--- src/rtl/bus_mem_responder.sv ---
// bus_mem_responder
//   Word-addressed 2^AW x 16 memory answering the CPU en/rdwr/addr bus, with a
//   byte-serial program loader that owns the memory while ld_mode is high.
//
// Ports
//   clkin     system clock, rising edge
//   rst       asynchronous active-high reset (control state and outputs only;
//             memory contents are not reset)
//   en        CPU bus cycle request
//   rdwr      0 = read, 1 = write (valid with en)
//   addr      CPU word address, only addr[AW-1:0] decoded (upper bits alias)
//   wdata     CPU write data
//   rdata     registered read data, holds between reads
//   ld_mode   1 = loader owns memory, CPU port ignored
//   ld_valid  loader byte strobe, honoured only while ld_ready
//   ld_byte   loader byte (low byte first, then high byte)
//   ld_ready  loader can accept a byte this cycle (decoded from state only)
//   ld_words  words written since ld_mode rose, saturating at 2^AW
//   cpu_hold  ld_mode delayed one cycle, used to hold the CPU in reset
module bus_mem_responder #(
  parameter int unsigned AW = 5
) (
  input  logic          clkin,
  input  logic          rst,
  input  logic          en,
  input  logic          rdwr,
  input  logic [11:0]   addr,
  input  logic [15:0]   wdata,
  output logic [15:0]   rdata,
  input  logic          ld_mode,
  input  logic          ld_valid,
  input  logic [7:0]    ld_byte,
  output logic          ld_ready,
  output logic [AW:0]   ld_words,
  output logic          cpu_hold
);

  localparam int unsigned DEPTH     = 1 << AW;
  localparam logic [AW:0] WORDS_MAX = (AW+1)'(DEPTH);

  typedef enum logic [1:0] {
    S_IDLE,
    S_LO,
    S_HI,
    S_WR
  } ld_state_t;

  ld_state_t     state_q;
  ld_state_t     state_d;

  logic [AW-1:0] ptr_q;
  logic [7:0]    lo_q;
  logic [7:0]    hi_q;
  logic [15:0]   mem [DEPTH];

  logic          lo_en;
  logic          hi_en;
  logic          ld_wr;
  logic          ld_clr;
  logic          cpu_rd;
  logic          cpu_wr;
  logic [AW-1:0] cpu_a;

  // Upper address bits are intentionally not decoded.
  logic          unused_addr_hi;
  assign unused_addr_hi = ^addr[11:AW];

  assign cpu_a  = addr[AW-1:0];
  assign cpu_rd = en & ~rdwr & ~ld_mode;
  assign cpu_wr = en &  rdwr & ~ld_mode;

  // Loader next-state and control decode.
  always_comb begin
    state_d  = state_q;
    ld_ready = 1'b0;
    lo_en    = 1'b0;
    hi_en    = 1'b0;
    ld_wr    = 1'b0;
    ld_clr   = 1'b0;
    case (state_q)
      S_IDLE: begin
        if (ld_mode) begin
          state_d = S_LO;
          ld_clr  = 1'b1;
        end
      end
      S_LO: begin
        ld_ready = 1'b1;
        if (!ld_mode) begin
          state_d = S_IDLE;
        end else if (ld_valid) begin
          lo_en   = 1'b1;
          state_d = S_HI;
        end
      end
      S_HI: begin
        ld_ready = 1'b1;
        if (!ld_mode) begin
          state_d = S_IDLE;
        end else if (ld_valid) begin
          hi_en   = 1'b1;
          state_d = S_WR;
        end
      end
      S_WR: begin
        // The assembled word is committed even if ld_mode has just fallen.
        ld_wr   = 1'b1;
        state_d = ld_mode ? S_LO : S_IDLE;
      end
      default: state_d = S_IDLE;
    endcase
  end

  always_ff @(posedge clkin or posedge rst) begin
    if (rst) begin
      state_q <= S_IDLE;
    end else begin
      state_q <= state_d;
    end
  end

  always_ff @(posedge clkin or posedge rst) begin
    if (rst) begin
      ptr_q    <= '0;
      lo_q     <= '0;
      hi_q     <= '0;
      ld_words <= '0;
      cpu_hold <= 1'b0;
      rdata    <= '0;
    end else begin
      cpu_hold <= ld_mode;
      if (lo_en) begin
        lo_q <= ld_byte;
      end
      if (hi_en) begin
        hi_q <= ld_byte;
      end
      if (ld_clr) begin
        ptr_q    <= '0;
        ld_words <= '0;
      end else if (ld_wr) begin
        ptr_q <= ptr_q + 1'b1;
        if (ld_words != WORDS_MAX) begin
          ld_words <= ld_words + 1'b1;
        end
      end
      if (cpu_rd) begin
        rdata <= mem[cpu_a];
      end
    end
  end

  // Memory array, not reset. A WR-state commit can share an edge with a CPU
  // write when ld_mode has just fallen, so both writes are honoured; on the
  // same address the loader word lands last.
  always_ff @(posedge clkin) begin
    if (cpu_wr) begin
      mem[cpu_a] <= wdata;
    end
    if (ld_wr) begin
      mem[ptr_q] <= {hi_q, lo_q};
    end
  end

endmodule

--- config.mk ---
export PLATFORM = ihp-sg13g2
export DESIGN_NAME = bus_mem_responder
export DESIGN_NICKNAME = d
export VERILOG_FILES = /design/src/rtl/bus_mem_responder.sv
export SDC_FILE = /design/constraint.sdc
export NUM_CORES = 1
export LEC_CHECK = 0
export ABC_CLOCK_PERIOD_IN_PS = 1600
export BUFFER_PORTS_ARGS = -buffer_cell sg13g2_buf_2
export CAP_MARGIN = 10
export CORE_MARGIN = 22
export CORE_UTILIZATION = 26
export CTS_CLUSTER_DIAMETER = 60
export DETAILED_ROUTE_END_ITERATION = 16
export PLACE_DENSITY_LB_ADDON = 0.05
export SLEW_MARGIN = 20
export SYNTH_ARGS = -nofsm -noshare
export SYNTH_HDL_FRONTEND = slang
export SYNTH_SLANG_ARGS = --single-unit
--- constraint.sdc ---
create_clock -name clkin -period 1.6 [get_ports clkin]
set_input_delay 0.16 -clock clkin [delete_from_list [all_inputs] [get_ports clkin]]
set_output_delay 0.16 -clock clkin [all_outputs]
set_load 0.01 [all_outputs]
==> results_dict.tcl, run 1 <==
set metrics [dict create \
    status "finished with violations" \
    failed_checks "max-fanout violations" \
    dr_total_vias 22100 \
    layout-drive-gt1-share 0.193 \
    slowest_delay_ps 230 \
    tritoncts "done" \
    worst_setup_path_startpoint "state_q[1]" \
    numPortBuffers 58 \
    multiInputGateArea_mm2 0.0274 \
    n_antenna_cell 0 \
    drcViolationCount 0 \
    grt_first_pass_wirelength_mm 256 \
    routed_wire_per_std_cell_um 53.1 \
    final_sum_of_negative_setup_slack_ps 0 \
    critPathRequiredTime_ps 1900 \
    clk_latency_ps 420 \
    die_area_mm2 0.276 \
    arrival_ps 1770 \
    global_route.usage.total 0.0880 \
    setup.worst_path.end_class "flop" \
    finish.net_count 3546 \
    number_of_antenna_violations_at_the_first_check_in_global_routing 6 \
    critical-path-top-cell-by-count "sg13g2_mux2_1" \
    place_inst 3324 \
    clockBufferDepth 4 \
    path_max_fanout 8 \
    grt_start_max_net_pins 17 \
    clock_sinks 558 \
    final-max-slew-violation-count 0 \
    synth_warnings 1 \
    die_height_um 526 \
    cts.reportedPaths.clkPinSlew_ps 20 \
    regToRegStartpoint "state_q[1]" \
    boundaryPins 66 \
    max-cap-violations 0 \
    ys_seq_area_frac 0.453 \
    htree_levels 5 \
    post_synth.cell_area_avg_um2 23.9 \
    ys_types 37 \
    taps 0 \
    grt.overflow.total 0 \
    relSlewSlack 0.808 \
    crit_slowest_cell "sg13g2_dfrbpq_1" \
    period_utilization_post_route 0.917 \
    placed_area_mm2 0.0667 \
    post_synth_inst_count 2530 \
    fillerInstances 14600 \
    fmax_mhz 682 \
    final-setup-viol-count 0 \
    die_width_um 526 \
    ir_worst_vdd_mv 10.5 \
    final_period_minus_worst_setup_slack_ps 1470 \
    first_drt_iteration_drcs 992 \
    synthFlopType "sg13g2_dfrbpq_1" \
    crit_chain "nand2_2 -> or3_1 -> buf_8 -> nor2_2 -> buf_2 -> mux2_1 -> mux2_1" \
    final-instance-count-excl-fill 3585 \
    synth_area_mm2 0.0603 \
    cts_made_buffers 163 \
    path_class "flop to flop" \
    floorplan.initialDensity 0.261 \
    most-common-layout-cells "sg13g2_mux2_1 (1133), sg13g2_dfrbpq_1 (558), sg13g2_tiehi (512)" \
    finalWirelength_mm 190 \
    drv_fanout 1 \
    clock-skew-final_ps 14.7 \
    fp-row-count 127 \
    cts_root_buffer "sg13g2_buf_16" \
    timing.critical_path.from_type "flop" \
    power.leakage_nw 10300 \
    synth_seq_cells 558 \
    final_cell_area_mm2 0.0757 \
    worstMarginPinSlew_ps 482 \
    core_area_mm2 0.231 \
    whs_ps 206 \
    remaining_antenna_violation_count_after_routing 0 \
    gp_congestion 0.486 \
    firstDrtPassIters 4 \
    final_common_cell "sg13g2_mux2_1" \
    area_growth_syn_to_layout_pct 25.5 \
    final_hold_violation_count 0 \
    class_of_the_most_critical_hold_timing_path "primary input to flop" \
    power-per-cell-area_mw_per_mm2 660 \
    grt_pass1_vias 24600 \
    hpwlAfterDp_mm 147 \
    vias_per_cell 6.17 \
    regArea_mm2 0.0273 \
    hold_path_startpoint "wdata[13]" \
]
[where the power goes]
group          internal (mW)  total, mW  switching, mW
Clock                   16.9       23.5           6.52
Combinational           2.32       4.95           2.63
Sequential              20.8       21.6          0.733
[timing repair]
action	in CTS	in global routing
resized for setup	0	5
setup endpoints to repair	0	18
setup buffers	0	3
endpoints found under the hold margin	20	0
hold buffers	12	0
[sequential cells by signal (all words and copies together), names as in the netlist]
signal,cells
cpu_hold,1
hi_q,8
ld_words,6
lo_q,8
mem,512
ptr_q,5
rdata,16
state_q,2
[layer usage]
layer   wire [um]  global-route usage  vias up  part of all wire
Metal4       2260            0.000670        4             0.012
Metal3      93000               0.157      238              0.49
Metal5          7                   0        -          0.000037
Metal1          -                   -    11200                 -
Metal2      95200               0.198    10600              0.50
[kinds of logic after synthesis]
family / synth area share
XOR/XNOR: 0.00144
multiplexers: 0.392
AND/OR/NAND/NOR: 0.0451
AO/OA/AOI/OAI: 0.0162
other: 0.000120
buffers and inverters: 0.0923
flip-flops: 0.453
[worst max-delay path: cells and delay by family, from the launching register on]
family / cells / cell delay, ps
buffers and inverters: 2 / 340
muxes: 2 / 300
and+or+nand+nor: 3 / 470
DFF: 1 / 230
[final timing paths]
kind	to	slack [ps]	cells past startpoint
max	mem[12][10]	130	7
min	mem[11][13]	210	3
max reg2reg	mem[12][10]	130	7
min reg2reg	mem[10][14]	310	1
max in group asynchronous	lo_q[6]	890	3
min in group asynchronous	lo_q[4]	490	3
[final cells by class]
class                           count  share of cell area
Timing Repair Buffer              654               0.110
Tie cell                          512              0.0491
Multi-Input combinational cell   1586               0.362
Clock inverter                     54             0.00489
Sequential cell                   558               0.361
Clock buffer                      192               0.111
Inverter                           29             0.00218
[Yosys cell counts (all sizes together), types with 10 or more instances]
cell type  number  area share
nand2b         12      0.0020
nor2           71       0.010
nand2          28      0.0037
and2           27      0.0041
inv            29      0.0027
buf           356       0.090
a22oi          50      0.0090
a221oi         12      0.0029
nor2b          17      0.0027
nor4           10      0.0025
dfrbpq        558        0.45
o21ai          10      0.0015
nand3          64      0.0096
mux2         1133        0.34
and4           16      0.0038
mux4           81       0.051
nand4          12      0.0022
a21oi          15      0.0028
[stage by stage]
stage	setup WS [ps]	util	power, mW
2_1_floorplan	342	-	24.2
3_3_place_gp	-126	0.289	26.6
3_5_place_dp	-124	0.289	26.7
4_1_cts	32.5	0.327	50.3
5_1_grt	-8.60	0.328	51.5
6_report	134	0.328	50.0
No activity file was read; power rests on OpenSTA's default activity.
==> inputs of run 2 (changes only) <==
--- a/config.mk
+++ b/config.mk
@@ -14,4 +14,5 @@
 export DETAILED_ROUTE_END_ITERATION = 16
 export PLACE_DENSITY_LB_ADDON = 0.05
+export SETUP_SLACK_MARGIN = 0.1
 export SLEW_MARGIN = 20
 export SYNTH_ARGS = -nofsm -noshare
==> constraint.sdc (replaced) <==
create_clock -name clkin -period 1.6 [get_ports clkin]
set_input_delay 0.16 -clock clkin [delete_from_list [all_inputs] [get_ports clkin]]
set_output_delay 0.16 -clock clkin [all_outputs]
set_load 0.05 [all_outputs]
==> results_dict.tcl, run 2 (synthesis results as in run 1) <==
set metrics [dict create \
    path_max_fanout 5 \
    route.layer.metal2.wl_mm 95.5 \
    floorplan.initialDensity 0.261 \
    fmax_mhz 694 \
    setup.worst_path.end_class "flop" \
    die_area_mm2 0.276 \
    fp-row-count 127 \
    finalWirelength_mm 190 \
    drcViolationCount 0 \
    clk_latency_ps 420 \
    cts.reportedPaths.clkPinSlew_ps 20 \
    crit_chain "dlygate4sd3_1 -> buf_2 -> nor2_2 -> nand4_1 -> buf_4 -> nor2_1 -> buf_2 -> buf_2 -> mux2_1 -> mux2_1" \
    cts_made_buffers 163 \
    class_of_the_most_critical_hold_timing_path "primary input to flop" \
    layout-drive-gt1-share 0.194 \
    place_inst 3324 \
    biggestRegsByFlops "mem x512, rdata x16" \
    relSlewSlack 0.804 \
    die_width_um 526 \
    final_sum_of_negative_setup_slack_ps 0 \
    grt_setup_unrepaired "yes" \
    finish.net_count 3557 \
    die_height_um 526 \
    drv_fanout 1 \
    clock_sinks 558 \
    vias_per_cell 6.14 \
    grt.overflow.total 0 \
    firstDrtPassIters 5 \
    dr_total_vias 22100 \
    grt_first_pass_wirelength_mm 256 \
    final_common_cell "sg13g2_mux2_1" \
    remaining_antenna_violation_count_after_routing 0 \
    status "finished with violations" \
    largest_reg_by_ff_count "mem" \
    final_hold_violation_count 0 \
    final-instance-count-excl-fill 3596 \
    metal3_wirelength_mm 93.0 \
    largest_register_ffs 512 \
    grt_start_max_net_pins 17 \
    grt_pass1_vias 24600 \
    slowest_delay_ps 360 \
    timing.critical_path.max_delay_family "buffers and inverters" \
    timing.critical_path.from_type "primary input" \
    routed_wire_per_std_cell_um 52.9 \
    ir_worst_vdd_mv 10.6 \
    setup.reg_to_reg.worst_slack_ps 200 \
    gp_congestion 0.486 \
    power.leakage_nw 10300 \
    max-cap-violations 0 \
    final_cell_area_mm2 0.0759 \
    worst-path-buf-inv 5 \
    global_route.usage.total 0.0881 \
    final-setup-viol-count 0 \
    whs_ps 211 \
    cts_root_buffer "sg13g2_buf_16" \
    placed_area_mm2 0.0667 \
    htree_levels 5 \
    clock-skew-final_ps 13.5 \
    critPathRequiredTime_ps 1890 \
    path_class "primary input to flop" \
    final_period_minus_worst_setup_slack_ps 1440 \
    final-max-slew-violation-count 0 \
    taps 0 \
    period_utilization_post_route 0.900 \
    n_antenna_cell 0 \
    number_of_antenna_violations_at_the_first_check_in_global_routing 6 \
    clockBufferDepth 4 \
    core_area_mm2 0.231 \
    power-per-cell-area_mw_per_mm2 659 \
    critical-path-top-cell-by-count "sg13g2_buf_2" \
    total_power_mw 50.1 \
    area_growth_syn_to_layout_pct 25.8 \
    arrival_ps 1730 \
    most-common-layout-cells "sg13g2_mux2_1 (1133), sg13g2_dfrbpq_1 (556), sg13g2_tiehi (512)" \
    first_drt_iteration_drcs 1002 \
    failed_checks "max-fanout violations" \
    boundaryPins 66 \
    worstMarginPinSlew_ps 491 \
    crit_slowest_cell "sg13g2_dlygate4sd3_1" \
    hpwlAfterDp_mm 147 \
    tritoncts "done" \
    wl_metal4_mm 1.89 \
    numPortBuffers 58 \
    fillerInstances 14600 \
    top_layer_reached_by_signal_wires "Metal4" \
]
-- run 2: cell types whose count changed in the layout (fill, tap and decap cells not counted), sizes merged --
| cell | change |
|---|---|
| buf | +11 |
-- run 2: repair_timing --
action,in CTS,in global routing
hold endpoints to repair,20,0
gates resized for setup,5,6
setup endpoints to repair,32,81
setup buffers,7,7
hold buffers,12,0
pin swaps,5,2
-- run 2: through the flow --
stage / setup WS [ps] / util
floorplan: 342 / -
global placement: -126 / 0.289
detailed placement: -124 / 0.289
CTS: 101 / 0.328
global route: 98.1 / 0.328
finish: 159 / 0.328
-- run 2: layout make-up --
| cell class | instances | area, um2 | area share |
|---|---|---|---|
| tie cells | 512 | 3720 | 0.0489 |
| flip-flops and latches | 558 | 27300 | 0.360 |
| clock buffers | 192 | 8400 | 0.111 |
| inverters | 29 | 165 | 0.00217 |
| clock inverters | 54 | 370 | 0.00488 |
| multi-input cells | 1586 | 27400 | 0.361 |
| repair buffers | 665 | 8500 | 0.112 |
-- run 2: layer usage --
metal   up-vias  GRT usage
Metal2    10600      0.198
Metal4        0   0.000670
Metal1    11200          -
Metal5        -          0
Metal3      229      0.157
-- run 2: worst min-delay path, delay by kind of cell --
| kind | cells | cell delay (ps) |
|---|---|---|
| buffers and inverters | 1 | 150 |
| muxes | 2 | 260 |
-- run 2: worst paths after layout --
path | start | to | depth (start not counted)
max | ld_mode | mem[30][14] | 10
min | wdata[13] | mem[11][13] | 3
max reg2reg | ptr_q[0] | mem[13][2] | 8
min reg2reg | mem[10][14] | mem[10][14] | 1
max in group asynchronous | rst | lo_q[6] | 3
min in group asynchronous | rst | lo_q[4] | 3
-- run 2: power breakdown --
group,switching (mW),internal [mW]
clock network,6.51,16.9
registers,0.733,20.8
logic,2.74,2.32
==> inputs of run 3 (changes only) <==
CORE_UTILIZATION = 30   (was 26)
==> results_dict.tcl, run 3 (synthesis results as in run 1) <==
set metrics [dict create \
    status "finished with violations" \
    failed_checks "max-fanout violations" \
    timing.critical_path.max_delay_family "simple AND/OR/NAND/NOR gates" \
    relSlewSlack 0.824 \
    place_inst 3315 \
    route.layer.metal2.wl_mm 88.9 \
    critical-path-top-cell-by-count "sg13g2_buf_8" \
    worstMarginPinSlew_ps 441 \
    power_frac_clock 0.428 \
    arrival_ps 1680 \
    largest_reg_by_ff_count "mem" \
    worst_setup_path_startpoint "addr[1]" \
    routed_wire_per_std_cell_um 50.3 \
    first_drt_iteration_drcs 1026 \
    clock_sinks 558 \
    wl_metal4_mm 1.97 \
    grt_first_pass_wirelength_mm 242 \
    groute.layer.metal4.usage 0.000530 \
    ir_worst_vdd_mv 9.37 \
    taps 0 \
    switching_power_mw 9.34 \
    hold_path_startpoint "wdata[12]" \
    fmax_mhz 686 \
    hold-path-endpoint "mem[4][12]" \
    power-per-cell-area_mw_per_mm2 628 \
    slowest_delay_ps 290 \
    seq_power_share 0.467 \
    area_growth_syn_to_layout_pct 22.0 \
    setup.reg_to_reg.worst_slack_ps 180 \
    holdPathStages 3 \
    cts_made_buffers 129 \
    tritoncts "done" \
    grt_pass1_vias 24500 \
    die_width_um 492 \
    power.combinational.fraction 0.105 \
    dr_total_vias 22000 \
    drv_fanout 2 \
    path_max_fanout 8 \
    core_area_mm2 0.200 \
    class_of_the_most_critical_hold_timing_path "primary input to flop" \
    globalRoute.busiestLayer "Metal2" \
    die_area_mm2 0.243 \
    setup.worst_path.end_class "flop" \
    period_utilization_post_route 0.911 \
    r2r_end "mem[1][10]" \
    firstDrtPassIters 5 \
    path_class "primary input to flop" \
    final_hold_violation_count 0 \
    reg2regPathDepth 7 \
    switching_share 0.202 \
    total_power_mw 46.2 \
    layout-drive-gt1-share 0.184 \
    fp-row-count 118 \
    utilization 0.368 \
    worst-path-buf-inv 4 \
    htree_levels 4 \
    hpwlAfterDp_mm 137 \
    max-cap-violations 0 \
    globalRoutemetal2Util 0.212 \
    final-setup-viol-count 0 \
    number_of_antenna_violations_at_the_first_check_in_global_routing 2 \
    regToRegStartpoint "state_q[1]" \
    gp_congestion 0.499 \
    grt.overflow.total 0 \
    power.leakage_nw 8460 \
    crit_slowest_cell "sg13g2_nand4_1" \
    floorplan.initialDensity 0.302 \
    global_route.usage.total 0.0944 \
    finalWirelength_mm 178 \
    timing.critical_path.from_type "primary input" \
    final_period_minus_worst_setup_slack_ps 1460 \
    cts.reportedPaths.clkPinSlew_ps 20 \
    crit_chain "buf_2 -> buf_8 -> buf_8 -> buf_4 -> mux2_1 -> nand3_1 -> nand4_1 -> nor4_2 -> a22oi_1" \
    drcViolationCount 0 \
    grt_setup_unrepaired "no" \
    internal-power_mw 36.9 \
    cts_root_buffer "sg13g2_buf_16" \
    final_common_cell "sg13g2_mux2_1" \
    numPortBuffers 58 \
    most-common-layout-cells "sg13g2_mux2_1 (1133), sg13g2_dfrbpq_1 (552), sg13g2_tiehi (512)" \
    fin_ws_ps 143 \
    grt_use_metal3 0.168 \
    metal3_wirelength_mm 87.3 \
    largest_register_ffs 512 \
    die_height_um 492 \
    pre_cts_slack_ps -262 \
    remaining_antenna_violation_count_after_routing 0 \
    clk_latency_ps 370 \
    clockBufferDepth 3 \
    final-instance-count-excl-fill 3549 \
    clock-skew-final_ps 12.3 \
    vias_per_cell 6.20 \
    critPathRequiredTime_ps 1830 \
    finish.net_count 3502 \
    boundaryPins 66 \
    biggestRegsByFlops "mem x512, rdata x16" \
    final-max-slew-violation-count 0 \
    grt_start_max_net_pins 17 \
]
## run 3: cell count changes in the layout (fill, tap and decap cells not counted), moves of 5 or more
cell,delta
sg13g2_buf_1,+16
sg13g2_inv_1,-10
sg13g2_inv_4,+12
sg13g2_buf_8,-8
sg13g2_buf_4,-5
sg13g2_buf_16,-49
## run 3: routing by layer
| metal | part of all wire | vias up |
|---|---|---|
| Metal5 | 0.0015 | - |
| Metal4 | 0.011 | 8 |
| Metal3 | 0.49 | 264 |
| Metal2 | 0.50 | 10600 |
| Metal1 | - | 11100 |
## run 3: how the worst max path moves through the flow
stage                        to  depth (start not counted)
global placement      rdata[10]                         10
finish                 rdata[0]                          9
floorplan           mem[21][10]                         10
detailed placement    rdata[10]                         10
CTS                   mem[4][9]                          6
global route          mem[6][4]                          6
## run 3: worst reg2reg max path: cells and delay by family (launching register included)
| kind | cells | stage delay [ps] |
|---|---|---|
| mux | 1 | 190 |
| flops | 1 | 210 |
| buf+inv | 3 | 420 |
| simple gates | 3 | 490 |
## run 3: layout make-up
cell class              count  area (um2)
fillers                 12200      126000
inverters                  29         165
flip-flops and latches    558       27300
tie cells                 512        3720
clock inverters            54         432
multi-input cells        1586       27500
clock buffers             164        6850
diodes                      2        10.9
repair buffers            644        7640
## run 3: stage by stage
step                      setup TNS (ps)  cell area, um2  hold slack, ps
after floorplan                        0           64100             192
final                                  0           73600             124
after detailed placement           -5830           66000             309
after global placement             -5090           66000             308
after CTS                              0           73500            5.30
after global routing                   0           73600            38.4
## run 3: timing repair
action,CTS,global route
hold buffers,9,1
hold endpoints to repair,17,1
setup buffers,3,1
resized for setup,3,18
endpoints found under the setup margin,27,232
## run 3: power groups by stage
stage          clock network, mW  registers (mW)  logic (mW)
6_report                    19.8            21.6        4.84
5_1_grt                     20.6            21.7        5.29
4_1_cts                     19.9            21.6        4.90
3_5_place_dp                   0            21.7        4.85
3_3_place_gp                   0            21.7        4.81
2_1_floorplan                  0            21.3        2.96
